This design was run with modified .lib files in place of the original ASAP7 PDK's. Gate delays, capacitances and power were changed (see the excerpt below), so these are not the results of the original ASAP7. The PDK's .lef, .gds and wire RC files are unchanged.

$ cat config.mk
export PLATFORM = asap7
export DESIGN_NAME = countdown_timer_param
export DESIGN_NICKNAME = d
export VERILOG_FILES = /design/src/rtl/countdown_timer_param.sv
export SDC_FILE = /design/constraint.sdc
export NUM_CORES = 1
export LEC_CHECK = 0
export ABC_AREA = 1
export BC_NLDM_LIB_FILES = /design/modified/asap7sc7p5t_AO_RVT_FF_nldm_211120.lib /design/modified/asap7sc7p5t_INVBUF_RVT_FF_nldm_220122.lib /design/modified/asap7sc7p5t_OA_RVT_FF_nldm_211120.lib /design/modified/asap7sc7p5t_SIMPLE_RVT_FF_nldm_211120.lib /design/modified/asap7sc7p5t_SEQ_RVT_FF_nldm_220123.lib
export BUFFER_PORTS_ARGS = -buffer_cell BUFx4_ASAP7_75t_R
export CORE_UTILIZATION = 45
export CORNER = BC
export CTS_CLUSTER_DIAMETER = 8
export DETAILED_ROUTE_END_ITERATION = 10
export GPL_TIMING_DRIVEN = 0
export PLACE_DENSITY = 0.76
export SLEW_MARGIN = 20
export SYNTH_ARGS = -nofsm -noshare
export SYNTH_HDL_FRONTEND = slang
export SYNTH_SLANG_ARGS = --single-unit
$ cat constraint.sdc
# times in ps, capacitances in fF
create_clock -name clkin -period 200 [get_ports clkin]
set_clock_uncertainty 10 [all_clocks]
set_input_delay 40 -clock clkin [delete_from_list [all_inputs] [get_ports clkin]]
set_output_delay 40 -clock clkin [all_outputs]
set_load 10 [all_outputs]
$ cat src/rtl/countdown_timer_param.sv
// N-digit BCD countdown timer with debounced key entry and a scanned, registered 7-segment driver.
// Key events act one cycle after release is seen (after a 2-flop sync); display outputs lag state by one cycle.
module countdown_timer_param #(
  parameter int NDIG      = 6,
  parameter int SCAN_DIV  = 100000,
  parameter int DEB_CYC   = 1000000,
  parameter int TICK_DIV  = 50000000,
  parameter int PAUSE_EN  = 1,
  parameter int MMSS_MODE = 0,
  parameter int ALARM_TMO = 0
) (
  input  logic            clkin,
  input  logic            rst,
  input  logic            ke,
  input  logic            ku,
  input  logic            kd,
  input  logic            kl,
  input  logic            kr,
  output logic [NDIG-1:0] sel_n,
  output logic [7:0]      seg,
  output logic            alarm_n,
  output logic [2:0]      state_o
);

  localparam int CW = (NDIG > 1) ? $clog2(NDIG) : 1;
  localparam int DW = $clog2(DEB_CYC + 1);
  localparam int TW = (TICK_DIV > 1) ? $clog2(TICK_DIV) : 1;
  localparam int SW = (SCAN_DIV > 1) ? $clog2(SCAN_DIV) : 1;
  localparam int AW = (ALARM_TMO > 1) ? $clog2(ALARM_TMO) : 1;

  localparam logic [DW-1:0] DEB_MAX  = DW'(DEB_CYC);
  localparam logic [TW-1:0] TICK_MAX = TW'(TICK_DIV - 1);
  localparam logic [TW-1:0] TICK_HALF = TW'(TICK_DIV / 2);
  localparam logic [SW-1:0] SCAN_MAX = SW'(SCAN_DIV - 1);
  localparam logic [CW-1:0] CUR_MAX  = CW'(NDIG - 1);
  localparam logic [AW-1:0] TMO_LAST = AW'((ALARM_TMO > 0) ? ALARM_TMO - 1 : 0);
  localparam logic [NDIG-1:0] SEL_ONE = {{(NDIG-1){1'b0}}, 1'b1};

  typedef enum logic [2:0] {
    S_IDLE  = 3'd0,
    S_SET   = 3'd1,
    S_RUN   = 3'd2,
    S_PAUSE = 3'd3,
    S_ALARM = 3'd4
  } state_t;

  function automatic logic [3:0] dig_lim(input int i);
    if (MMSS_MODE != 0 && (i == 1 || i == 3)) return 4'd5;
    return 4'd9;
  endfunction

  function automatic logic [7:0] seg_lut(input logic [3:0] d);
    case (d)
      4'd0: seg_lut = 8'hC0;
      4'd1: seg_lut = 8'hF9;
      4'd2: seg_lut = 8'hA4;
      4'd3: seg_lut = 8'hB0;
      4'd4: seg_lut = 8'h99;
      4'd5: seg_lut = 8'h92;
      4'd6: seg_lut = 8'h82;
      4'd7: seg_lut = 8'hF8;
      4'd8: seg_lut = 8'h80;
      4'd9: seg_lut = 8'h90;
      default: seg_lut = 8'hFF;
    endcase
  endfunction

  // Key order {ke, kl, kr, ku, kd} doubles as event priority, MSB first.
  logic [4:0]    key_raw, key_s1, key_s2, ev;
  logic [DW-1:0] deb_cnt [5];
  logic          ev_e, ev_l, ev_r, ev_u, ev_d;

  assign key_raw = {ke, kl, kr, ku, kd};

  always_ff @(posedge clkin) begin
    if (rst) begin
      key_s1 <= '1;
      key_s2 <= '1;
      for (int k = 0; k < 5; k++) deb_cnt[k] <= '0;
    end else begin
      key_s1 <= key_raw;
      key_s2 <= key_s1;
      for (int k = 0; k < 5; k++) begin
        if (!key_s2[k]) begin
          if (deb_cnt[k] != DEB_MAX) deb_cnt[k] <= deb_cnt[k] + 1'b1;
        end else begin
          deb_cnt[k] <= '0;
        end
      end
    end
  end

  always_comb begin
    for (int k = 0; k < 5; k++) ev[k] = key_s2[k] && (deb_cnt[k] == DEB_MAX);
  end

  assign ev_e = ev[4];
  assign ev_l = ev[3] & ~ev[4];
  assign ev_r = ev[2] & ~|ev[4:3];
  assign ev_u = ev[1] & ~|ev[4:2];
  assign ev_d = ev[0] & ~|ev[4:1];

  state_t             state, nxt_state;
  logic [4*NDIG-1:0]  val, nxt_val, dec_val;
  logic [CW-1:0]      cursor, nxt_cur;
  logic [TW-1:0]      tick_cnt, nxt_tick;
  logic [AW-1:0]      tmo_cnt, nxt_tmo;
  logic [3:0]         cur_d, cur_lim;
  logic               borrow;
  logic               tick_end;

  assign tick_end = (tick_cnt == TICK_MAX);
  assign cur_d    = val[4*int'(cursor) +: 4];
  assign cur_lim  = dig_lim(int'(cursor));

  // Borrow ripples from the LSD; a zero digit reloads to its own limit.
  always_comb begin
    dec_val = val;
    borrow  = 1'b1;
    for (int i = 0; i < NDIG; i++) begin
      if (borrow) begin
        if (val[4*i +: 4] == 4'd0) begin
          dec_val[4*i +: 4] = dig_lim(i);
        end else begin
          dec_val[4*i +: 4] = val[4*i +: 4] - 4'd1;
          borrow = 1'b0;
        end
      end
    end
  end

  always_comb begin
    nxt_state = state;
    nxt_val   = val;
    nxt_cur   = cursor;
    nxt_tick  = tick_cnt;
    nxt_tmo   = tmo_cnt;
    case (state)
      S_IDLE: begin
        nxt_val = '0;
        if (ev_e) begin
          nxt_state = S_SET;
          nxt_cur   = CUR_MAX;
        end
      end
      S_SET: begin
        if (ev_e) begin
          if (val != '0) begin
            nxt_state = S_RUN;
            nxt_tick  = '0;
          end
        end else if (ev_l) begin
          nxt_cur = (cursor == CUR_MAX) ? '0 : cursor + 1'b1;
        end else if (ev_r) begin
          nxt_cur = (cursor == '0) ? CUR_MAX : cursor - 1'b1;
        end else if (ev_u) begin
          nxt_val[4*int'(cursor) +: 4] = (cur_d == cur_lim) ? 4'd0 : cur_d + 4'd1;
        end else if (ev_d) begin
          nxt_val[4*int'(cursor) +: 4] = (cur_d == 4'd0) ? cur_lim : cur_d - 4'd1;
        end
      end
      S_RUN: begin
        if (ev_e) begin
          if (PAUSE_EN != 0) begin
            nxt_state = S_PAUSE;
          end else begin
            nxt_state = S_IDLE;
            nxt_val   = '0;
          end
        end else if (tick_end) begin
          nxt_tick = '0;
          nxt_val  = dec_val;
          if (dec_val == '0) begin
            nxt_state = S_ALARM;
            nxt_tmo   = '0;
          end
        end else begin
          nxt_tick = tick_cnt + 1'b1;
        end
      end
      S_PAUSE: begin
        if (ev_e) nxt_state = S_RUN;
        else if (ev_u) nxt_state = S_SET;
      end
      S_ALARM: begin
        nxt_val = '0;
        if (ev_e) begin
          nxt_state = S_IDLE;
        end else if (ALARM_TMO > 0) begin
          if (tick_end) begin
            nxt_tick = '0;
            if (tmo_cnt == TMO_LAST) begin
              nxt_state = S_IDLE;
              nxt_tmo   = '0;
            end else begin
              nxt_tmo = tmo_cnt + 1'b1;
            end
          end else begin
            nxt_tick = tick_cnt + 1'b1;
          end
        end
      end
      default: begin
        nxt_state = S_IDLE;
        nxt_val   = '0;
      end
    endcase
  end

  always_ff @(posedge clkin) begin
    if (rst) begin
      state    <= S_IDLE;
      val      <= '0;
      cursor   <= CUR_MAX;
      tick_cnt <= '0;
      tmo_cnt  <= '0;
      alarm_n  <= 1'b1;
    end else begin
      state    <= nxt_state;
      val      <= nxt_val;
      cursor   <= nxt_cur;
      tick_cnt <= nxt_tick;
      tmo_cnt  <= nxt_tmo;
      alarm_n  <= (nxt_state != S_ALARM);
    end
  end

  assign state_o = state;

  logic [SW-1:0] scan_cnt;
  logic [CW-1:0] scan_idx;
  logic [TW-1:0] blink_cnt;
  logic [7:0]    disp_seg;

  always_comb begin
    disp_seg = seg_lut(val[4*int'(scan_idx) +: 4]);
    if (state == S_SET && scan_idx == cursor && blink_cnt >= TICK_HALF) disp_seg = 8'hFF;
    if (state == S_PAUSE && scan_idx == '0) disp_seg[7] = 1'b0;
  end

  // Select and segments are registered together from the same scan index.
  always_ff @(posedge clkin) begin
    if (rst) begin
      scan_cnt  <= '0;
      scan_idx  <= '0;
      blink_cnt <= '0;
      sel_n     <= '1;
      seg       <= 8'hFF;
    end else begin
      blink_cnt <= (blink_cnt == TICK_MAX) ? '0 : blink_cnt + 1'b1;
      if (scan_cnt == SCAN_MAX) begin
        scan_cnt <= '0;
        scan_idx <= (scan_idx == '0) ? CUR_MAX : scan_idx - 1'b1;
      end else begin
        scan_cnt <= scan_cnt + 1'b1;
      end
      sel_n <= ~(SEL_ONE << scan_idx);
      seg   <= disp_seg;
    end
  end

endmodule

$ cat asap7_excerpts/config.mk
# Excerpt of asap7/config.mk
# A value set with ?= is a default, which the design's own settings replace.
export DONT_USE_CELLS          = *x1p*_ASAP7* *xp*_ASAP7*
export DONT_USE_CELLS          += SDF* ICG*
export IO_PLACER_H             ?= M4
export IO_PLACER_V             ?= M5
export MIN_ROUTING_LAYER       ?= M2
export MIN_CLK_ROUTING_LAYER   ?= M4
export MAX_ROUTING_LAYER       ?= M7
$ cat asap7_excerpts/tech.lef
# Excerpt of asap7/lef/asap7_tech_1x_201209.lef
LAYER M2
  TYPE ROUTING ;
  DIRECTION HORIZONTAL ;
  WIDTH 0.018 ;
  PITCH 0.045 0.036 ;
END M2
LAYER M3
  TYPE ROUTING ;
  DIRECTION VERTICAL ;
  PITCH 0.036 ;
  WIDTH 0.018 ;
END M3
LAYER M4
  TYPE ROUTING ;
  DIRECTION HORIZONTAL ;
  PITCH 0.048 ;
  WIDTH 0.024 ;
END M4
LAYER M5
  TYPE ROUTING ;
  DIRECTION VERTICAL ;
  PITCH 0.048 ;
  WIDTH 0.024 ;
END M5
LAYER M6
  TYPE ROUTING ;
  DIRECTION HORIZONTAL ;
  PITCH 0.064 ;
  WIDTH 0.032 ;
END M6
LAYER M7
  TYPE ROUTING ;
  DIRECTION VERTICAL ;
  PITCH 0.064 ;
  WIDTH 0.032 ;
  TYPE ROUTING ;
  DIRECTION VERTICAL ;
END M7
# Excerpt of asap7/lef/asap7sc7p5t_28_R_1x_220121a.lef
SITE asap7sc7p5t
  CLASS CORE ;
  SIZE 0.054 BY 0.270 ;
END asap7sc7p5t
$ cat asap7_excerpts/setRC.tcl
# Excerpt of asap7/setRC.tcl
# Resistance in kohm and capacitance in fF, per um of wire. Final timing uses extracted values instead.
set_layer_rc -layer M2 -resistance 4.62311E-02 -capacitance 1.84542E-01
set_layer_rc -layer M3 -resistance 3.63251E-02 -capacitance 1.53955E-01
set_layer_rc -layer M4 -resistance 2.03083E-02 -capacitance 1.89434E-01
set_layer_rc -layer M5 -resistance 1.93005E-02 -capacitance 1.71593E-01
set_layer_rc -layer M6 -resistance 1.18619E-02 -capacitance 1.76146E-01
set_layer_rc -layer M7 -resistance 1.25311E-02 -capacitance 1.47030E-01
set_wire_rc -signal -resistance 3.23151E-02 -capacitance 1.73323E-01
set_wire_rc -clock -resistance 5.13971E-02 -capacitance 1.44549E-01
$ cat asap7_excerpts/modified/cells.lib
/* modified .lib (not the original values) */
/* An excerpt, not the whole library; the values are the modified ones that the flow read. It holds,
   for a selection of cell families, the type with the most total area after synthesis of run 1. It
   also covers part of the worst setup path after synthesis of run 1. Some of that path's arcs have
   their delay table, with only the index points near the path's slews and loads. Of an arc's
   conditions, only those that set its delay on the path are kept. Further tables are examples, with
   their first few index points only. Units and nominal conditions, the same in each file, are given
   once. Everything else is left out. */
/* /design/modified/asap7sc7p5t_AO_RVT_FF_nldm_211120.lib (modified) */
library (asap7sc7p5t_AO_RVT_FF_nldm_211120) {
  delay_model : table_lookup;
  capacitive_load_unit (1,ff);
  leakage_power_unit : "1pW";
  time_unit : "1ps";
  voltage_unit : "1V";
  nom_voltage : 0.77;
  lu_table_template (delay_template_7x7_x1) {
    variable_1 : input_net_transition;
    variable_2 : total_output_net_capacitance;
  }
  cell (AO21x1_ASAP7_75t_R) {
    area : 0.08748;
    pin (Y) {
      direction : output;
      function : "(A1 * A2) + (B)";
      max_capacitance : 46.08;
      timing () {
        related_pin : "A1";
        timing_sense : positive_unate;
        timing_type : combinational;
        cell_fall (delay_template_7x7_x1) {
          index_1 ("5, 10, 20");
          index_2 ("0.72, 1.44");
          values ( \
            "12.6888, 14.6326", \
            "14.0171, 15.9597", \
            "16.5771, 18.5356" \
          );
        }
      }
    }
    pin (A1) {
      direction : input;
      capacitance : 0.620008;
    }
    pin (A2) {
      direction : input;
      capacitance : 0.634173;
    }
    pin (B) {
      direction : input;
      capacitance : 0.634463;
    }
  }
  cell (AOI21x1_ASAP7_75t_R) {
    area : 0.11664;
    leakage_power () {
      value : 42.8201;
    }
    pin (Y) {
      direction : output;
      function : "(!A1 * !B) + (!A2 * !B)";
      max_capacitance : 23.04;
    }
    pin (A1) {
      direction : input;
      capacitance : 1.23979;
    }
    pin (A2) {
      direction : input;
      capacitance : 1.08977;
    }
    pin (B) {
      direction : input;
      capacitance : 1.24162;
    }
  }
}
/* /design/modified/asap7sc7p5t_INVBUF_RVT_FF_nldm_220122.lib (modified) */
library (asap7sc7p5t_INVBUF_RVT_FF_nldm_211120) {
  lu_table_template (delay_template_7x7_x1) {
    variable_1 : input_net_transition;
    variable_2 : total_output_net_capacitance;
  }
  cell (BUFx2_ASAP7_75t_R) {
    area : 0.0729;
    leakage_power () {
      value : 46.9684;
    }
    pin (Y) {
      direction : output;
      function : "A";
      max_capacitance : 92.16;
    }
    pin (A) {
      direction : input;
      capacitance : 0.444322;
    }
  }
  cell (BUFx3_ASAP7_75t_R) {
    area : 0.08748;
    pin (Y) {
      direction : output;
      function : "A";
      max_capacitance : 92.16;
      timing () {
        related_pin : "A";
        timing_sense : positive_unate;
        timing_type : combinational;
        cell_fall (delay_template_7x7_x1) {
          index_1 ("10, 20, 40");
          index_2 ("2.88, 5.76, 11.52, 23.04");
          values ( \
            "13.5527, 15.9372, 20.1608, 28.1599", \
            "16.2635, 18.6525, 22.8874, 30.8801", \
            "20.4103, 22.9052, 27.2234, 35.254" \
          );
        }
      }
    }
    pin (A) {
      direction : input;
      capacitance : 0.534005;
    }
  }
  cell (INVx1_ASAP7_75t_R) {
    area : 0.04374;
    leakage_power () {
      value : 15.3296;
    }
    pin (Y) {
      direction : output;
      function : "!A";
      max_capacitance : 46.08;
    }
    pin (A) {
      direction : input;
      capacitance : 0.752088;
    }
  }
  cell (INVx2_ASAP7_75t_R) {
    area : 0.05832;
    pin (Y) {
      direction : output;
      function : "!A";
      max_capacitance : 92.16;
      timing () {
        related_pin : "A";
        timing_sense : negative_unate;
        timing_type : combinational;
        cell_rise (delay_template_7x7_x1) {
          index_1 ("10, 20, 40");
          index_2 ("11.52, 23.04");
          values ( \
            "14.7733, 25.9905", \
            "17.367, 28.5235", \
            "22.4541, 33.8215" \
          );
        }
      }
    }
    pin (A) {
      direction : input;
      capacitance : 1.4525;
    }
  }
}
/* /design/modified/asap7sc7p5t_OA_RVT_FF_nldm_211120.lib (modified) */
library (asap7sc7p5t_OA_RVT_FF_nldm_211120) {
  lu_table_template (delay_template_7x7_x1) {
    variable_1 : input_net_transition;
    variable_2 : total_output_net_capacitance;
  }
  cell (OAI21x1_ASAP7_75t_R) {
    area : 0.11664;
    leakage_power () {
      value : 43.0401;
    }
    pin (Y) {
      direction : output;
      function : "(!A1 * !A2) + (!B)";
      max_capacitance : 46.08;
      timing () {
        related_pin : "B";
        timing_sense : negative_unate;
        timing_type : combinational;
        when : "(!A1 * A2)";
        cell_rise (delay_template_7x7_x1) {
          index_1 ("10, 20");
          index_2 ("2.88, 5.76");
          values ( \
            "7.48599, 10.6437", \
            "9.81323, 13.4682" \
          );
        }
      }
    }
    pin (A1) {
      direction : input;
      capacitance : 1.40031;
    }
    pin (A2) {
      direction : input;
      capacitance : 1.21918;
    }
    pin (B) {
      direction : input;
      capacitance : 1.55815;
    }
  }
}
/* /design/modified/asap7sc7p5t_SIMPLE_RVT_FF_nldm_211120.lib (modified) */
library (asap7sc7p5t_SIMPLE_RVT_FF_nldm_250407) {
  lu_table_template (delay_template_7x7) {
    variable_1 : input_net_transition;
    variable_2 : total_output_net_capacitance;
  }
  power_lut_template (power_template_7x7) {
    variable_1 : input_transition_time;
    variable_2 : total_output_net_capacitance;
  }
  cell (AND3x1_ASAP7_75t_R) {
    area : 0.08748;
    cell_leakage_power : 63.1927;
    leakage_power () {
      value : 63.1927;
    }
    pin (Y) {
      direction : output;
      function : "(A * B * C)";
      max_capacitance : 46.08;
      timing () {
        related_pin : "A";
        timing_sense : positive_unate;
        timing_type : combinational;
        cell_rise (delay_template_7x7) {
          index_1 ("20, 40");
          index_2 ("0.72, 1.44");
          values ( \
            "14.8849, 16.8388", \
            "17.4448, 19.4183" \
          );
        }
      }
      internal_power () {
        related_pin : "C";
        rise_power (power_template_7x7) {
          index_1 ("5, 10, 20");
          index_2 ("0.72, 1.44");
          values ( \
            "0.575779, 0.591415", \
            "0.558801, 0.574268", \
            "0.543049, 0.553167" \
          );
        }
      }
    }
    pin (A) {
      direction : input;
      capacitance : 0.535724;
    }
    pin (B) {
      direction : input;
      capacitance : 0.502207;
    }
    pin (C) {
      direction : input;
      capacitance : 0.529242;
    }
  }
  cell (NAND2x1_ASAP7_75t_R) {
    area : 0.08748;
    cell_leakage_power : 36.5114;
    leakage_power () {
      value : 36.5114;
    }
    pin (Y) {
      direction : output;
      function : "(!A) + (!B)";
      max_capacitance : 46.08;
      timing () {
        related_pin : "A";
        timing_sense : negative_unate;
        timing_type : combinational;
        cell_rise (delay_template_7x7) {
          index_1 ("5, 10");
          index_2 ("0.72, 1.44");
          values ( \
            "5.73866, 7.22033", \
            "6.95155, 8.44207" \
          );
        }
      }
      internal_power () {
        related_pin : "B";
        rise_power (power_template_7x7) {
          index_1 ("5, 10, 20");
          index_2 ("0.72, 1.44");
          values ( \
            "0.292661, 0.319973", \
            "0.266924, 0.29062", \
            "0.257825, 0.272001" \
          );
        }
      }
    }
    pin (A) {
      direction : input;
      capacitance : 1.15451;
    }
    pin (B) {
      direction : input;
      capacitance : 1.15619;
    }
  }
  cell (NOR2x1_ASAP7_75t_R) {
    area : 0.08748;
    cell_leakage_power : 45.4142;
    leakage_power () {
      value : 45.4142;
    }
    pin (Y) {
      direction : output;
      function : "(!A * !B)";
      max_capacitance : 46.08;
      timing () {
        related_pin : "A";
        timing_sense : negative_unate;
        timing_type : combinational;
        cell_rise (delay_template_7x7) {
          index_1 ("5, 10, 20");
          index_2 ("0.72, 1.44, 2.88");
          values ( \
            "7.13901, 9.12662, 13.0141", \
            "8.42133, 10.4724, 14.3794", \
            "10.0734, 12.5188, 16.8601" \
          );
        }
      }
    }
    pin (A) {
      direction : input;
      capacitance : 0.860658;
    }
    pin (B) {
      direction : input;
      capacitance : 0.87231;
    }
  }
  cell (OR4x1_ASAP7_75t_R) {
    area : 0.10206;
    cell_leakage_power : 55.9979;
    leakage_power () {
      value : 55.9979;
    }
    pin (Y) {
      direction : output;
      function : "(A) + (B) + (C) + (D)";
      max_capacitance : 46.08;
    }
    pin (A) {
      direction : input;
      capacitance : 0.518975;
    }
    pin (B) {
      direction : input;
      capacitance : 0.48478;
    }
    pin (C) {
      direction : input;
      capacitance : 0.483744;
    }
    pin (D) {
      direction : input;
      capacitance : 0.49805;
    }
  }
  cell (OR5x1_ASAP7_75t_R) {
    area : 0.11664;
    pin (Y) {
      direction : output;
      function : "(A) + (B) + (C) + (D) + (E)";
      max_capacitance : 46.08;
      timing () {
        related_pin : "A";
        timing_sense : positive_unate;
        timing_type : combinational;
        cell_fall (delay_template_7x7) {
          index_1 ("10, 20");
          index_2 ("0.72, 1.44, 2.88");
          values ( \
            "19.3651, 21.7515, 25.6145", \
            "21.2474, 23.6333, 27.488" \
          );
        }
      }
    }
    pin (A) {
      direction : input;
      capacitance : 0.448199;
    }
    pin (B) {
      direction : input;
      capacitance : 0.412758;
    }
    pin (C) {
      direction : input;
      capacitance : 0.411174;
    }
    pin (D) {
      direction : input;
      capacitance : 0.411495;
    }
    pin (E) {
      direction : input;
      capacitance : 0.443703;
    }
  }
  cell (XOR2x2_ASAP7_75t_R) {
    area : 0.16038;
    cell_leakage_power : 129.33;
    leakage_power () {
      value : 129.33;
    }
    pin (Y) {
      direction : output;
      function : "(A * !B) + (!A * B)";
      max_capacitance : 92.16;
      timing () {
        related_pin : "A";
        timing_sense : non_unate;
        timing_type : combinational;
        cell_rise (delay_template_7x7) {
          index_1 ("5, 10, 20");
          index_2 ("1.44, 2.88, 5.76");
          values ( \
            "24.4097, 27.1416, 31.7921", \
            "25.9603, 28.6965, 33.346", \
            "28.6569, 31.3954, 36.0479" \
          );
        }
      }
    }
    pin (A) {
      direction : input;
      capacitance : 0.85641;
    }
    pin (B) {
      direction : input;
      capacitance : 0.930296;
    }
  }
}
/* /design/modified/asap7sc7p5t_SEQ_RVT_FF_nldm_220123.lib (modified) */
library (asap7sc7p5t_SEQ_RVT_FF_nldm_220123) {
  lu_table_template (delay_template_7x7) {
    variable_1 : input_net_transition;
    variable_2 : total_output_net_capacitance;
  }
  power_lut_template (passive_power_template_7x1) {
    variable_1 : input_transition_time;
  }
  cell (DFFHQNx1_ASAP7_75t_R) {
    area : 0.2916;
    leakage_power () {
      value : 69.3211;
    }
    pin (QN) {
      direction : output;
      function : "IQN";
      max_capacitance : 46.08;
      timing () {
        related_pin : "CLK";
        timing_sense : non_unate;
        timing_type : rising_edge;
        cell_fall (delay_template_7x7) {
          index_1 ("5, 10, 20");
          index_2 ("0.72, 1.44");
          values ( \
            "31.2544, 34.7153", \
            "32.7336, 36.1976", \
            "35.3672, 38.8321" \
          );
        }
      }
    }
    pin (CLK) {
      direction : input;
      capacitance : 0.495909;
      internal_power () {
        when : "(!D * !QN)";
        fall_power (passive_power_template_7x1) {
          index_1 ("5, 10, 20");
          values ( \
            "1.09491, 1.08607, 1.0782" \
          );
        }
      }
    }
    pin (D) {
      direction : input;
      capacitance : 0.590282;
    }
    ff (IQN,IQNN) {
      clocked_on : "CLK";
      next_state : "!D";
    }
  }
}
# results with the modified .lib
### Word level (Yosys, flattened, before mapping)

Memories as Yosys holds them, arrays and structs flattened.
Index checks and enable logic that the tools add are counted.

* reductions and logical operators: 34
* muxes and demuxes: 104
* bitwise logic cells: 17
* $add $sub $neg: 20
* equal/unequal tests: 31
* $lt $le $gt $ge: 1
* shift operators: 6

Operators by type and width (number)
* two-way mux 20 bit: 10
* two-way mux 24 bit: 7
* two-way mux 26 bit: 4
* adder 20 x 1 -> 20 bit (second input constant): 5
* equality test 20 bit (second input constant): 5
* inequality test 20 bit (second input constant): 5
* case mux 24 bit (3 select lines): 1
* variable part select 4 x 33 -> 24 bit: 2
* adder 26 x 1 -> 26 bit (second input constant): 2
* equality test 26 bit (second input constant): 2
* two-way mux 4 bit: 13
* case mux 26 bit (2 select lines): 1
* bitwise mux 24 bit: 2
* two-way mux 3 bit: 16
* variable part select 24 x 6 -> 4 bit: 2
* two-way mux 1 bit: 47
* negator 5 -> 33 bit: 1
* variable shift 4 x 33 -> 24 bit (first input constant): 1
* logical NOT 4 bit: 7
* subtractor 4 x 1 -> 4 bit (second input constant): 7
* greater-or-equal comparator 26 x 25 -> 1 bit (second input constant): 1
* logical NOT 24 bit: 1
* nonzero test 24 bit: 1
* adder 17 x 1 -> 17 bit (second input constant): 1
* 28 further kinds: 69

* flip-flop bits (word level): 127
* bits in read-only memories: 112
* bits in writable memories: 100
* memories kept: 2

Memories
* (no name shown): depth 16, width 7, rd ports 1, clocked after Yosys merged registers in 0, wr ports 0, RTL line 53 `case (d)`
* deb_cnt: depth 5, width 20, rd ports 5, clocked after Yosys merged registers in 0, wr ports 5, RTL line 70 `logic [DW-1:0] deb_cnt [5];`

### Longest topological paths before layout

Gate-level depths: netlist of run 1.

* depth after elaboration: 13
* gate-level depth with buffers: 15
* gate-level depth less buffers: 14

### Worst setup path after synthesis of run 1

OpenSTA, ideal clock, no wires.

* path kind: flip-flop to flip-flop
* start: register state[0], in the netlist state_o[0]
* end: register tick_cnt[7]
* period minus slack after synthesis: 218.9 ps
* library setup time: 14.3 ps
* arrival time: 194.6 ps
* stages on the path, launching flop included: 12
* setup slack: -18.9 ps
* buffers on the path: 3
* cell sequence: DFFHQNx1 BUFx3 INVx2 AND3x1 BUFx3 INVx1 OR5x1 OAI21x1 INVx2 BUFx4f AO21x1 AOI21x1

* cells in the longest elaborated chain, start to end: 3
* elaborated cells between the ends (all ways): 8
* those cells by class: 5 x eq/ne; 1 x mux; 2 x reduce/logical

RTL lines
* start, declared: RTL line 103 `state_t state, nxt_state;`
* start signal, assigned: RTL line 219 `state <= nxt_state;`
* equality test 3 x 1 -> 1 bit or equality test 3 x 2 -> 1 bit (tied branches): RTL line 138 `case (state)`
* inequality test 2 bit (no source line) or nonzero test 2 bit (tied branches)
* AND reduction 4 bit (no source line)
* end signal, assigned: RTL line 222 `tick_cnt <= nxt_tick;`
* end, declared: RTL line 106 `logic [TW-1:0] tick_cnt, nxt_tick;`

Several ways; a longest one is shown, not always the timed one.
A chain may end at the register's enable or synchronous reset.

### Worst setup path in the final report of run 1

* start: register cursor[0]
* end: register val[10]

* cells in the longest elaborated chain, start to end: 11
* elaborated cells between the ends (all ways): 19
* those cells by class: 3 x add/sub; 1 x eq/ne; 4 x shift; 10 x mux; 1 x reduce/logical

RTL lines
* start, declared: RTL line 105 `logic [CW-1:0] cursor, nxt_cur;`
* start signal, assigned: RTL line 221 `cursor <= nxt_cur;`
* variable part select 24 x 6 -> 4 bit: RTL line 113 `assign cur_d = val[4*int'(cursor) +: 4];`
* subtractor 4 x 1 -> 4 bit or logical NOT 4 bit (tied branches): RTL line 159 `nxt_val[4*int'(cursor) +: 4] = (cur_d == 4'd0) ? cur_lim : cur_d - 4'd1;`
* two-way mux 4 bit: RTL line 159
* variable part select 4 x 33 -> 24 bit: RTL line 159
* bitwise mux 24 bit: RTL line 159
* two-way mux 24 bit: RTL line 158 `end else if (ev_d) begin`
* two-way mux 24 bit *: RTL line 156 `end else if (ev_u) begin`
* two-way mux 24 bit *: RTL line 154 `end else if (ev_r) begin`
* two-way mux 24 bit *: RTL line 152 `end else if (ev_l) begin`
* two-way mux 24 bit *: RTL line 147 `if (ev_e) begin`
* case mux 24 bit (3 select lines) *: RTL line 138
* end signal, assigned: RTL line 220 `val <= nxt_val;`
* end, declared: RTL line 104 `logic [4*NDIG-1:0] val, nxt_val, dec_val;`

Mark *: on every way between the ends. The rest lies on a longest branch, timed or not. The select of a mux whose other input is x is not followed.

### Use of the excerpt's cells after synthesis of run 1

Instances and area
* DFFHQNx1: number 227, total area 66.193 um2
* NAND2x1: number 307, total area 26.856 um2
* AND3x1: number 249, total area 21.783 um2
* INVx1: number 297, total area 12.991 um2
* OAI21x1: number 102, total area 11.897 um2
* XOR2x2: number 69, total area 11.066 um2
* NOR2x1: number 125, total area 10.935 um2
* AOI21x1: number 81, total area 9.448 um2
* AO21x1: number 55, total area 4.811 um2
* BUFx2: number 65, total area 4.738 um2
* OR4x1: number 26, total area 2.654 um2
* BUFx3: number 10, total area 0.875 um2
* OR5x1: number 3, total area 0.350 um2
* INVx2: number 5, total area 0.292 um2
* types not in the excerpt (24): number 290, total area 32.222 um2
* all cells: number 1911, total area 217.111 um2

### Slew, load and delay along the worst setup path after synthesis of run 1

OpenSTA, ideal clock, no wires.

* path kind: flip-flop to flip-flop
* clock arrival at the launching flip-flop: 0.0 ps

Arc by arc
* DFFHQNx1: arc CLK -> QN, edges rise -> fall, input slew 0.0 ps, output load 0.53 fF, cell delay 28.9 ps, arrival at the output 28.9 ps
* BUFx3: arc A -> Y, edges fall -> fall, input slew 11.4 ps, output load 6.41 fF, cell delay 16.8 ps, arrival at the output 45.7 ps
* INVx2: arc A -> Y, edges fall -> rise, input slew 12.2 ps, output load 14.27 fF, cell delay 18.0 ps, arrival at the output 63.7 ps
* AND3x1: arc A -> Y, edges rise -> rise, input slew 32.5 ps, output load 0.53 fF, cell delay 16.0 ps, arrival at the output 79.7 ps
* BUFx3: arc A -> Y, edges rise -> rise, input slew 6.4 ps, output load 5.30 fF, cell delay 14.2 ps, arrival at the output 93.9 ps
* INVx1: arc A -> Y, edges rise -> fall, input slew 12.1 ps, output load 2.23 fF, cell delay 7.7 ps, arrival at the output 101.5 ps
* OR5x1: arc A -> Y, edges fall -> fall, input slew 10.1 ps, output load 2.80 fF, cell delay 25.4 ps, arrival at the output 127.0 ps
* OAI21x1: arc B -> Y, edges fall -> rise, input slew 16.6 ps, output load 4.07 fF, cell delay 10.5 ps, arrival at the output 137.4 ps
* INVx2: arc A -> Y, edges rise -> fall, input slew 23.5 ps, output load 10.73 fF, cell delay 15.6 ps, arrival at the output 153.0 ps
* BUFx4f: arc A -> Y, edges fall -> fall, input slew 22.2 ps, output load 7.75 fF, cell delay 19.0 ps, arrival at the output 172.0 ps
* AO21x1: arc A1 -> Y, edges fall -> fall, input slew 11.7 ps, output load 1.09 fF, cell delay 15.5 ps, arrival at the output 187.4 ps
* AOI21x1: arc A2 -> Y, edges fall -> rise, input slew 8.2 ps, output load 0.59 fF, cell delay 7.1 ps, arrival at the output 194.6 ps

* arrival time: 194.6 ps
* data required time: 175.7 ps
* setup slack: -18.9 ps

# results with the modified .lib
==> results of run 1 <==
-- metal layers --
layer  vias to the layer above  wire (um)
M1                        6594          -
M2                        8777       1660
M3                         792       2350
M4                          80        381
M5                           0         90
M6                           0          0
M7                           -          0
-- cells in the final DEF (no fill, tap or decap), types with 6 or more instances in the layout --
| master | count |
|---|---|
| OAI21x1_ASAP7_75t_R | 102 |
| INVx1_ASAP7_75t_R | 281 |
| AND5x1_ASAP7_75t_R | 9 |
| NOR2x2_ASAP7_75t_R | 17 |
| OR3x1_ASAP7_75t_R | 9 |
| BUFx16f_ASAP7_75t_R | 18 |
| OR2x2_ASAP7_75t_R | 18 |
| INVx2_ASAP7_75t_R | 18 |
| AND2x2_ASAP7_75t_R | 72 |
| AOI21x1_ASAP7_75t_R | 81 |
| NOR3x1_ASAP7_75t_R | 6 |
| AND3x4_ASAP7_75t_R | 17 |
| AO21x1_ASAP7_75t_R | 55 |
| OA211x2_ASAP7_75t_R | 6 |
| BUFx2_ASAP7_75t_R | 51 |
| NAND2x1_ASAP7_75t_R | 282 |
| AND3x2_ASAP7_75t_R | 10 |
| AND3x1_ASAP7_75t_R | 223 |
| XOR2x2_ASAP7_75t_R | 69 |
| AND2x4_ASAP7_75t_R | 8 |
| AO22x1_ASAP7_75t_R | 6 |
| DFFHQNx1_ASAP7_75t_R | 224 |
| AND4x1_ASAP7_75t_R | 48 |
| BUFx12f_ASAP7_75t_R | 7 |
| OA21x2_ASAP7_75t_R | 37 |
| BUFx3_ASAP7_75t_R | 137 |
| NAND2x2_ASAP7_75t_R | 32 |
| NAND3x1_ASAP7_75t_R | 29 |
| NOR2x1_ASAP7_75t_R | 115 |
| BUFx4_ASAP7_75t_R | 23 |
| OR4x1_ASAP7_75t_R | 26 |
| BUFx6f_ASAP7_75t_R | 49 |
-- power by group --
| group | total [mW] | internal [mW] | leakage, nW | switching, mW |
|---|---|---|---|---|
| Combinational | 0.548 | 0.303 | 97.3 | 0.245 |
| Sequential | 2.62 | 2.61 | 16.9 | 0.0129 |
| Clock | 2.61 | 1.85 | 4.13 | 0.766 |
-- area by class of cell --
class / instances / area (um2)
plain buffers: 80 / 8.70
clock buffers: 23 / 6.53
clock inverters: 13 / 2.86
fillers: 2257 / 222
inverters: 302 / 13.7
multi-input cells: 1300 / 136
flip-flops and latches: 227 / 66.2
well taps: 162 / 4.72
repair buffers: 189 / 18.6
-- sequential cells by signal, summed over array words and instances, names as in the netlist --
signal and flops:
state_o 3, deb_cnt 100, blink_cnt 26, cursor 3, alarm_n 1, seg 8
val 24, tick_cnt 26, scan_cnt 17, sel_n 6, scan_idx 3, key_s1 5
key_s2 5
-- worst reg2reg max path, stage by stage (launching register included) --
cell	delay [ps]
DFFHQNx1_ASAP7_75t_R	37
BUFx6f_ASAP7_75t_R	17
INVx5_ASAP7_75t_R	9
BUFx12f_ASAP7_75t_R	14
NAND2x1_ASAP7_75t_R	7
AOI21x1_ASAP7_75t_R	8
OAI21x1_ASAP7_75t_R	10
NAND2x1_ASAP7_75t_R	9
NAND2x1_ASAP7_75t_R	11
XOR2x2_ASAP7_75t_R	23
NAND2x1_ASAP7_75t_R	8
OAI21x1_ASAP7_75t_R	17
NAND2x1_ASAP7_75t_R	12
NAND2x1_ASAP7_75t_R	7
AOI21x1_ASAP7_75t_R	8
-- cell families after synthesis --
kind of cell,Yosys count
buffers and inverters,385
AO/OA/AOI/OAI,299
AND/OR/NAND/NOR,929
flip-flops,227
XOR/XNOR,71
-- per-stage QoR --
stage                     cells  worst slack [ps]  power [mW]  hold slack, ps  area, um2
after global routing       2296             -18.7        5.87            3.48        257
final                      2296             -14.1        5.78            5.97        257
after global placement     2096             -31.8        3.10            18.2        226
after CTS                  2250             -9.74        5.75            2.86        250
after detailed placement   2096             -34.7        3.10            18.3        226
after floorplan            1911             -15.1        3.04            18.0        219
-- final timing paths --
path                     startpoint              endpoint  slack [ps]  depth (start not counted)
min                              ke  key_s1[4]$_SDFF_PP1_           6                          4
max          cursor[0]$_SDFFE_PP1P_  val[10]$_SDFFE_PP0P_         -14                         14
min reg2reg    key_s1[4]$_SDFF_PP1_  key_s2[4]$_SDFF_PP1_          19                          1
max reg2reg  cursor[0]$_SDFFE_PP1P_  val[10]$_SDFFE_PP0P_         -14                         14
-- what timing repair did --
| item | 4_1_cts | 5_1_grt |
|---|---|---|
| hold endpoints to repair | 7 | 0 |
| hold buffers | 11 | 0 |
| resized for setup | 96 | 71 |
| cloned | 2 | 5 |
| setup buffers | 107 | 45 |
| setup endpoints to repair | 131 | 139 |
| pin swaps | 68 | 64 |
==> results.txt, run 1 <==
The mapped netlist covers 217 um2. The worst setup path is captured at a register. In this design, the largest share of critical-path delay is due to simple AND/OR/NAND/NOR gates. TritonCTS built the clock tree. The largest total area in the synthesized netlist belongs to DFFHQNx1_ASAP7_75t_R.

The share of the clock period used by the worst path after layout came out at 107%. Synthesis handed over a netlist of 1911 instances. The number of nets in the synthesized netlist is 1918. By area the synthesized netlist is led by DFFHQNx1_ASAP7_75t_R, NAND2x1_ASAP7_75t_R, AND3x1_ASAP7_75t_R.

Entering global routing, the biggest net connects 21 pins. The maximum fanout along the worst path was 7; the insertion delay of the later-clocked pin in the worst-skew pair was 58 ps. The logs give 1 for the total of warnings raised by yosys and 38 for the post-synthesis cell type count. Final routed DRC violation total: 0.

In the routed layout, each cell is associated on average with a via count of 7.07. The total overflow left after global routing is 0. The critical path goes through BUFx6f, INVx5, BUFx12f, NAND2x1, AOI21x1, OAI21x1, NAND2x1, NAND2x1, XOR2x2, NAND2x1, OAI21x1, NAND2x1, NAND2x1, AOI21x1. Setup repair after global routing could not meet its margin everywhere.

Once layout is complete, the utilization of the core stands at 53.6%. The tightest min-delay check is of the in2reg type. Clock tree synthesis inserted a total of 21 buffers. The logs give 81 for the number of setup violations in the final report and 4490 um for the overall routed net length. Number of buffer cells added on primary ports: 23. The cell sitting at the root of the clock tree is a BUFx8_ASAP7_75t_R.

The M2 usage was 21.1%; the share of async-settable or async-resettable flops after synthesis was 0%. The die is 24.0 um wide. The tools report the fmax as 4670 MHz.

The final reports fail on setup timing. The power per cell area is 22500 mW/mm2, and the row count is 81. The chip height is 24.0 um, and the aggregate negative setup slack is -472 ps.

Minimum setup slack in the final design: -14.1 ps. Counting along the longest clock path gives a buffer depth of 3. Summed over all cells, the static leakage comes to 118 nW. The final count of pins violating max slew is 0, and the critical path data required time is 237 ps. The fraction of final layout cells with drive strength greater than 1 is 29.1%.

Antenna violation net count after detailed routing: 0. By instance count, the cell type seen most on the critical path is NAND2x1_ASAP7_75t_R. Largest stage delay on the critical path: 37 ps. The shortest clock period the worst path allows after layout came out at 214 ps. The worst voltage drop across the vdd grid came out at 14.6 mV.

In the final design database the tool counted 2128 nets. In this run the biggest area consumer among cell types represents 30.5% of the synthesized area. The first detailed-routing pass ran for 4 iterations. By instance count, the leading cell after synthesis is NAND2x1_ASAP7_75t_R. The core area is 479 um2. Counting instances in the post-synthesis netlist gives the leading cell types as NAND2x1_ASAP7_75t_R, INVx1_ASAP7_75t_R, AND3x1_ASAP7_75t_R. A synthesized cell averages 0.114 um2.

Global routing used 19.8% of the available M3 tracks. The area share of and/or/nand/nor cells after synthesis was 39.8%. The arrival time at the worst endpoint is 251 ps. Pin placement for this block handled 25 I/O pins.

The clock net in this run drives a total of 227 sinks. The run gives 0 as the count of final hold-check violations. The most used flip-flop cell after synthesis is DFFHQNx1_ASAP7_75t_R. The xor-xnor portion of the synthesized cell area is 5.25%.

The growth of design area from synthesis to finish came out at 18.4%. The run gives 1 as the total number of H-tree levels. For this block, the initial DRC count from the detailed router was 296.

The layer carrying the most global-route usage was M2. For the die outline area, the log shows 574 um2. Slew at the pin closest to its max-slew limit: 54.4 ps. The number of violations of the max-capacitance limit was 0; the M4 usage was 1.31%. The starting density of the core was 45.3%; the sum of buffers and inverters on the critical path was 3.

The run finished, with violations left. STA classifies the critical path startpoint as a register. 0 antenna diodes ended up in the layout. The critical path in this run is classified as reg2reg. Of the synthesized area, sequential elements account for 30.5%. The worst pin sits at a relative slew slack of 83.0%.

Across every metal layer, demand over resource in global routing totals 9.10%. After synthesis, the largest family of logic cells by area is simple AND/OR/NAND/NOR gates. Summing over every cut layer, the via total after detailed routing is 16200. The total of flip-flops plus latches after synthesis is 227. The adder-cell share of the synthesized area is 0%, and the clock transition time at the flip-flop clock pins of the worst setup and hold paths is 11 ps. Detailed-placement wirelength estimate: 3230 um. The detail-routed net length per standard cell came out at 1.95 um. The first global-routing pass estimated 7120 um of wire. The synthesized netlist devotes 15.2% of its cell area to compound gates. The slowest stage of the critical path belongs to the cell DFFHQNx1_ASAP7_75t_R. For the number of global-route vias before repair, the log shows 14900. The tools report the last weighted congestion value of the routability-driven placer as 0.613.
Note: power is estimated with default switching activity, not from simulation.
==> inputs of run 2 (changes only) <==
--- a/config.mk
+++ b/config.mk
@@ -10,11 +10,11 @@
 export BUFFER_PORTS_ARGS = -buffer_cell BUFx4_ASAP7_75t_R
 export CORE_UTILIZATION = 45
 export CORNER = BC
+export CTS_BUF_LIST = BUFx4_ASAP7_75t_R
 export CTS_CLUSTER_DIAMETER = 8
 export DETAILED_ROUTE_END_ITERATION = 10
 export GPL_TIMING_DRIVEN = 0
 export PLACE_DENSITY = 0.76
-export SLEW_MARGIN = 20
 export SYNTH_ARGS = -nofsm -noshare
 export SYNTH_HDL_FRONTEND = slang
 export SYNTH_SLANG_ARGS = --single-unit
# results with the modified .lib
==> run 2 against run 1 <==
The run still ends with setup timing unresolved. Utilization increased by 0.11 points. Flip-flop and latch count stayed put. Register-to-register slack barely moved. Cell count rose by 2.8%. Combinational power rose by 5.1%. Largest power group unchanged. Critical path depth decreased by 1. Highest routed layer unchanged. First-iteration DRC count shrank 0.34%. Sequential power hardly changed. Routed wire length increased by 1.5%. Die area stayed put. Critical path type unchanged.
==> results.txt, run 2 (synthesis gave the netlist of run 1 again) <==
Total net switching power: 0.902 mW (-12%). For the critical path data required time, the log shows 243 ps (+6 ps). In this run the worst hold path is classified as in2reg.

For the number of violations of the max-capacitance limit, the log shows 0 (unchanged). For the first-pass GRT wire length, the log shows 7280 um (+2.3%). The slowest stage of the critical path belongs to the cell DFFHQNx1_ASAP7_75t_R. The chip height came out at 24.0 um (unchanged). The count of non-filler cells in the finished layout is 2361 (+2.8%), and the largest stage delay on the critical path is 44 ps (+7 ps).

The global-route usage over all layers is 9.43% (+0.33 points). The tools report the overall routed net length as 4560 um (+1.5%). The I/O pin count is 25 (unchanged). The combinational share of power is 10.4% (+0.9 points). The final reports fail on setup timing. The critical path capture point type is a register. The width of the die was 24.0 um (unchanged); the number of buffer cells added on primary ports was 23 (unchanged).

The final routed DRC violation total was 0 (unchanged). The row count came out at 81 (unchanged). The logs give 2259 (+0.089%) for the number of fill cells and 3 (unchanged) for the buffer depth of the longest clock path.

The worst setup path is of the reg2reg kind. The last weighted congestion value of the routability-driven placer is 0.613 (unchanged), and the detail-routed net length per standard cell is 1.93 um (-1.3%). The fmax is 4690 MHz (+0.42%), and the part of the total power dissipated in the clock network is 42.5% (-2.7 points). The minimum setup slack in the final design was -13.2 ps (+0.893 ps); the number of CTS-inserted buffers was 50 (+140%).

Register share of total power: 47.1% (+1.8 points). The run gives 4.66 mW (-2.1%) as the cell-internal power. The share of the clock period used by the worst path after layout was 107% (-0.45 points); the final-layout worst hold slack was 11.5 ps (+5.50 ps). The sum of buffers and inverters on the critical path was 3 (unchanged); the insertion delay of the later-clocked pin in the worst-skew pair was 63 ps (+6 ps).

The first-pass iteration count of the detailed router was 4 (unchanged); the slew at the pin closest to its max-slew limit was 54.8 ps (+0.334 ps). The number of global-route vias before repair was 15200 (+2.3%). For the overflow left after global routing, the log shows 0 (unchanged). The worst voltage drop across the vdd grid is 8.72 mV (-40%). Leaving out fill and tap cells, the most frequent cell in the layout is INVx1_ASAP7_75t_R. The detailed-placement wirelength estimate was 3230 um (unchanged).

The power per cell area is 21600 mW/mm2 (-4.0%), and the detail-routed via count per cell is 7.04 (-0.42%). The logs give 2171 (+2.0%) for the final layout net count and 0 (unchanged) for the final count of pins violating max slew. For the arrival time at the worst endpoint, the log shows 256 ps (+5 ps).

The clock sink count came out at 227 (unchanged). For the worst setup timing slack at the placement stage, the log shows -34.7 ps (unchanged). The cell count after placement was 2096 (unchanged); the growth of design area from synthesis to finish was 18.7%.

The footprint of the multi-input gates was 136 um2 (about the same). The total power after layout was 5.56 mW (-3.8%); the antenna diode instance count was 0 (unchanged). The maximum fanout along the worst path was 7 (unchanged); the clock transition time at the flip-flop clock pins of the worst setup and hold paths was 10 ps (about the same). The fraction of final layout cells with drive strength greater than 1 works out to 31.5% (+2.4 points). Setup repair after global routing could not meet its margin everywhere.

The root buffer cell chosen for the clock tree is BUFx4_ASAP7_75t_R. The cell family contributing the most delay on the critical path is simple AND/OR/NAND/NOR gates. The count of routing violations after the opening detailed-route iteration was 295 (-0.34%).

The top cell types in the final layout, fill and taps aside, are INVx1_ASAP7_75t_R, NAND2x1_ASAP7_75t_R, DFFHQNx1_ASAP7_75t_R, AND3x1_ASAP7_75t_R, BUFx3_ASAP7_75t_R. Walking the worst path, the cells encountered are INVx1, AND4x1, AND2x2, AND3x1, NAND2x1, AND2x4, NOR2x2, OAI21x1, BUFx6f, BUFx12f, NAND2x1, NAND2x1, AOI21x1. Counting flops per register, the top entry is deb_cnt.

The pin count of the biggest net entering global routing is 16 (-24%), and the flip-flop count of the largest register, all copies and words added is 100 (unchanged). Standby leakage power: 119 nW (+0.49%). Shortest clock period the worst path allows after layout: 213 ps (-0.893 ps). The largest registers in the layout are deb_cnt x100, blink_cnt x26, tick_cnt x26. The total number of H-tree levels is 2 (+1), and the via count of the routed design is 16600 (+2.4%).

TritonCTS built the clock tree. The worst-case headroom to the max-slew limit was 82.9% (-0.10 points). The worst setup path is launched from a register. The fraction of power spent switching nets came out at 16.2% (-1.5 points). The flow ran to the end, but the final reports show violations.

The number of setup violations in the final report was 63 (-22%); the core area was 479 um2 (unchanged). The starting density of the core was 45.3% (unchanged). Among the stages of the critical path, the cell type that occurs most often is NAND2x1_ASAP7_75t_R. The count of final hold-check violations was 0 (unchanged). The antenna violation net count after detailed routing was 0 (unchanged); the die outline area was 574 um2 (unchanged).

The sequential standard cell area is 66.3 um2 (about the same). The aggregate negative setup slack came out at -426 ps (+46.5 ps).
[run 2: cell count changes in the layout (fill, tap and decap cells not counted), sizes merged]
cell	change
INV	+5
BUF	+68
CKINVDC	-7
NAND2	-1
[run 2: repair_timing]
action	4_1_cts	5_1_grt
cloned	3	1
hold endpoints to repair	9	0
setup endpoints to repair	132	137
pin swaps	62	52
gates resized for setup	93	77
hold buffers	17	0
setup buffers	114	47
[run 2: cell type report]
type	instances	area share (%)
Timing Repair Buffer	204	7.77
Buffer	80	3.35
Clock inverter	11	0.226
Tap cell	162	1.83
Inverter	302	5.33
Sequential cell	227	25.7
Clock buffer	76	3.01
Multi-Input combinational cell	1299	52.8
[run 2: metal layers]
metal / GRT usage [%] / up-vias / wire, um
M7: 0 / - / 0
M6: 0 / 0 / 0
M5: 2.47 / 0 / 142
M4: 2.33 / 121 / 452
M3: 19.8 / 909 / 2340
M2: 21.1 / 8904 / 1630
M1: - / 6699 / -
[run 2: final timing paths]
kind / start / to / slack [ps] / cells after the start
worst max-delay path: tick_cnt[25]$_SDFFE_PP0P_ / val[10]$_SDFFE_PP0P_ / -13 / 13
worst min-delay path: kl / key_s1[3]$_SDFF_PP1_ / 11 / 5
worst max register to register: tick_cnt[25]$_SDFFE_PP0P_ / val[10]$_SDFFE_PP0P_ / -13 / 13
worst min register to register: key_s1[2]$_SDFF_PP1_ / key_s2[2]$_SDFF_PP1_ / 17 / 1
[run 2: tightest hold or removal path: stages]
cell and delay [ps]:
BUFx2_ASAP7_75t_R 9, BUFx4_ASAP7_75t_R 15, BUFx2_ASAP7_75t_R 10, OR2x2_ASAP7_75t_R 11, BUFx2_ASAP7_75t_R 10
[run 2: per-stage QoR]
stage          area, um2  utilization [%]
3_3_place_gp         226             47.2
6_report             258             53.7
4_1_cts              250             52.2
2_1_floorplan        219                -
3_5_place_dp         226             47.2
5_1_grt              258             53.7
[run 2: power by group through the flow]
stage | clock network, mW | logic, mW | registers [mW]
after floorplan | 0 | 0.351 | 2.69
after global placement | 0 | 0.403 | 2.70
after detailed placement | 0 | 0.405 | 2.70
after CTS | 2.38 | 0.541 | 2.62
after global routing | 2.45 | 0.590 | 2.62
final | 2.37 | 0.576 | 2.62
==> inputs of run 3 (changes only) <==
--- a/config.mk
+++ b/config.mk
@@ -7,14 +7,15 @@
 export LEC_CHECK = 0
 export ABC_AREA = 1
 export BC_NLDM_LIB_FILES = /design/modified/asap7sc7p5t_AO_RVT_FF_nldm_211120.lib /design/modified/asap7sc7p5t_INVBUF_RVT_FF_nldm_220122.lib /design/modified/asap7sc7p5t_OA_RVT_FF_nldm_211120.lib /design/modified/asap7sc7p5t_SIMPLE_RVT_FF_nldm_211120.lib /design/modified/asap7sc7p5t_SEQ_RVT_FF_nldm_220123.lib
-export BUFFER_PORTS_ARGS = -buffer_cell BUFx4_ASAP7_75t_R
 export CORE_UTILIZATION = 45
 export CORNER = BC
 export CTS_BUF_LIST = BUFx4_ASAP7_75t_R
 export CTS_CLUSTER_DIAMETER = 8
 export DETAILED_ROUTE_END_ITERATION = 10
+export DONT_BUFFER_PORTS = 1
 export GPL_TIMING_DRIVEN = 0
-export PLACE_DENSITY = 0.76
+export PLACE_DENSITY = 0.75
 export SYNTH_ARGS = -nofsm -noshare
 export SYNTH_HDL_FRONTEND = slang
 export SYNTH_SLANG_ARGS = --single-unit
+export TNS_END_PERCENT = 30
# results with the modified .lib
==> run 3 against run 2 <==
The run still ends with setup timing unresolved. Cell count fell by 3.0%. Utilization is 1.8 points lower. Setup slack improved by 1.3 ps. Total power fell by 5.3%. Clock power is 11% lower. Hold slack got worse by 3.3 ps. Register-to-register slack hardly changed. Maximum frequency rose by 0.61%. Sequential share of layout area rose by 0.87 points. First-iteration DRC count is 19% lower. Global-route usage decreased by 0.27 points.
==> results.txt, run 3 (synthesis gave the netlist of run 1 again) <==
The count of final hold-check violations was 0 (unchanged). The logs give 81.2% (-1.7 points) for the worst-case headroom to the max-slew limit and 4.39 mW (-5.8%) for the cell-internal power. The chip height works out to 24.0 um (unchanged). The combinational share of power is 9.9% (-0.5 points). The tools report the number of setup violations in the final report as 59 (-6.3%).

The cell count after placement was 2073 (-1.1%). The first-pass iteration count of the detailed router was 4 (unchanged). The worst hold path terminates at key_s1[4]$_SDFF_PP1_. The maximum fanout along the worst path is 6 (-1). The slew at the pin closest to its max-slew limit is 60.3 ps (+5.51 ps), and the share of the clock period used by the worst path after layout is 106% (-0.65 points).

The standby leakage power is 113 nW (-4.8%). Cell at the root of the clock tree: BUFx4_ASAP7_75t_R. TritonCTS built the clock tree. The clock sink count is 227 (unchanged), and the number of buffer cells added on primary ports is 0 (-100%). The part of the total power dissipated in the clock network was 40.3% (-2.2 points). The tools report the number of global-route vias before repair as 14900 (-2.4%).

The largest registers in the layout are deb_cnt x100, blink_cnt x26, tick_cnt x26. The final-layout worst hold slack came out at 8.22 ps (-3.26 ps). The area after detailed placement is 223 um2 (-1.5%), and the fraction of final layout cells with drive strength greater than 1 is 29.0% (-2.5 points). The number of cell instances on the worst register-to-register path was 13 (unchanged); the fmax was 4720 MHz (+0.61%). Leaving out fill and tap cells, the most frequent cells in the layout are INVx1_ASAP7_75t_R, NAND2x1_ASAP7_75t_R, DFFHQNx1_ASAP7_75t_R, AND3x1_ASAP7_75t_R, NOR2x1_ASAP7_75t_R. The final routed DRC violation total was 0 (unchanged).

The I/O pin count was 25 (unchanged); the final count of pins violating max slew was 0 (unchanged). The critical path data required time was 243 ps (about the same). The tools report the register share of total power as 49.8% (+2.7 points).

The total net switching power is 0.875 mW (-3.0%), and the detailed-placement wirelength estimate is 3220 um (-0.26%). The insertion delay of the later-clocked pin in the worst-skew pair was 61 ps (-2 ps); the power per cell area was 21100 mW/mm2 (-2.1%). STA classifies the critical path startpoint as a register. The clock transition time at the flip-flop clock pins of the worst setup and hold paths is 11 ps (about the same), and the minimum setup slack in the final design is -11.9 ps (+1.29 ps).

The tools report the total power after layout as 5.27 mW (-5.3%). Count of non-filler cells in the finished layout: 2290 (-3.0%). The overall routed net length was 4480 um (-1.8%). The flow ran to the end, but the final reports show violations.

The worst voltage drop across the vdd grid came out at 6.91 mV (-21%). The critical path is of the reg2reg type. For the final layout net count, the log shows 2108 (-2.9%). The tools report the worst hold path startpoint as ke. From synthesis to final layout, the design area changed by 14.8%. First-pass GRT wire length: 7080 um (-2.9%).

The number of violations of the max-capacitance limit was 0 (unchanged); the shortest clock period the worst path allows after layout was 212 ps (-1.29 ps). Leaving out fill and tap cells, the most frequent cell in the layout is INVx1_ASAP7_75t_R. The number of cells on the worst hold path was 5 (unchanged). The final reports fail on setup timing.

The logs give 238 (-19%) for the count of routing violations after the opening detailed-route iteration and 479 um2 (unchanged) for the core area. The width of the die came out at 24.0 um (unchanged). The row count was 81 (unchanged). For the buffer depth of the longest clock path, the log shows 3 (unchanged). Launch instance of the worst register-to-register path: cursor[0]$_SDFFE_PP1P_.

More flip-flops sit in one register than any other, and that register is deb_cnt. Detail-routed net length per standard cell: 1.96 um (+1.3%). The run gives 574 um2 (unchanged) as the die outline area. The flip-flop count of the largest register, all copies and words added works out to 100 (unchanged). The fraction of power spent switching nets came out at 16.6% (+0.40 points). The logs give 16200 (-2.6%) for the via count of the routed design and 249 um2 (-3.3%) for the summed area of non-filler cells in the final layout. The worst hold path belongs to the class in2reg. The antenna violation net count after detailed routing was 0 (unchanged); the number of CTS-inserted buffers was 49 (-2.0%). The logs give 2 (unchanged) for the total number of H-tree levels and 0.592 (-3.6%) for the last weighted congestion value of the routability-driven placer. The run gives 0 (unchanged) as the overflow left after global routing. For the starting density of the core, the log shows 45.3% (unchanged). The pin count of the biggest net entering global routing is 14 (-2), and the detail-routed via count per cell is 7.07 (+0.41%). The tools report the critical path capture point type as a register. The run gives 0 (unchanged) as the antenna diode instance count. The arrival time at the worst endpoint is 255 ps (about the same).

The minimum setup slack among reg-to-reg paths is -12 ps (about the same). Setup repair after global routing could not meet its margin everywhere. For the aggregate negative setup slack, the log shows -319 ps (+107 ps). The endpoint identified for the worst register-to-register timing path is val[6]$_SDFFE_PP0P_. For the global-route usage over all layers, the log shows 9.16% (-0.27 points).
run 3: cell count changes in the layout (fill, tap and decap cells not counted), moves of 3 or more:
cell                delta
BUFx4_ASAP7_75t_R     -31
BUFx3_ASAP7_75t_R     -27
BUFx6f_ASAP7_75t_R    -16
BUFx2_ASAP7_75t_R      +4
INVx2_ASAP7_75t_R      +3
NOR2x1_ASAP7_75t_R     +3
NOR2x2_ASAP7_75t_R     -3
run 3: worst max-delay path: stages, from the launching register on:
cell and delay, ps:
DFFHQNx1_ASAP7_75t_R 36, BUFx6f_ASAP7_75t_R 15, BUFx3_ASAP7_75t_R 14, NOR2x1_ASAP7_75t_R 9, OAI21x1_ASAP7_75t_R 9, NAND2x1_ASAP7_75t_R 6, AOI21x1_ASAP7_75t_R 18, INVx2_ASAP7_75t_R 10
XOR2x2_ASAP7_75t_R 21, NAND2x1_ASAP7_75t_R 9, OAI21x1_ASAP7_75t_R 17, NAND2x1_ASAP7_75t_R 12, NAND2x1_ASAP7_75t_R 6, AOI21x1_ASAP7_75t_R 7
run 3: through the flow:
step,worst slack [ps],util (%)
2_1_floorplan,-15.3,-
3_3_place_gp,-31.0,46.5
3_5_place_dp,-32.9,46.5
4_1_cts,-15.5,51.0
5_1_grt,-16.7,52.0
6_report,-11.9,52.0
run 3: final cells by class:
class                           count  area (um2)
Tap cell                          162        4.72
Multi-Input combinational cell   1299         135
Sequential cell                   227        66.2
Inverter                          302        13.7
Fill cell                        2272         230
Clock inverter                     12       0.554
Clock buffer                       66        6.74
Buffer                             78        8.19
Timing Repair Buffer              144        13.7
run 3: worst max path at each step:
stage	from	end	slack (ps)
2_1_floorplan	cursor[0]$_SDFFE_PP1P_	val[18]$_SDFFE_PP0P_	-15
5_1_grt	deb_cnt[4][10]$_SDFFE_PP0P_	val[10]$_SDFFE_PP0P_	-17
4_1_cts	cursor[1]$_SDFFE_PP0P_	val[10]$_SDFFE_PP0P_	-15
3_3_place_gp	cursor[0]$_SDFFE_PP1P_	val[10]$_SDFFE_PP0P_	-31
3_5_place_dp	cursor[0]$_SDFFE_PP1P_	val[10]$_SDFFE_PP0P_	-33
6_report	cursor[0]$_SDFFE_PP1P_	val[6]$_SDFFE_PP0P_	-12
run 3: layer usage:
layer | wire length, um | vias to the layer above | part of all wire, % | GRT usage (%)
M4 | 370 | 115 | 8.3 | 1.82
M3 | 2330 | 773 | 52 | 19.7
M1 | - | 6566 | - | -
M5 | 139 | 0 | 3.1 | 2.43
M6 | 0 | 0 | 0 | 0
M7 | 0 | - | 0 | 0
M2 | 1640 | 8745 | 37 | 20.4
run 3: power by group through the flow:
stage          registers (mW)  clock network [mW]  logic, mW
2_1_floorplan            2.69                   0      0.349
3_3_place_gp             2.70                   0      0.383
3_5_place_dp             2.70                   0      0.386
4_1_cts                  2.62                2.14      0.479
5_1_grt                  2.62                2.20      0.536
6_report                 2.62                2.12      0.522
run 3: repair_timing:
| item | 4_1_cts | 5_1_grt |
|---|---|---|
| setup endpoints to repair | 146 | 128 |
| gates cloned | 3 | 0 |
| hold endpoints to repair | 9 | 0 |
| resized for setup | 95 | 72 |
| hold buffers | 22 | 0 |
| setup buffers | 93 | 27 |
| pin swaps | 50 | 74 |
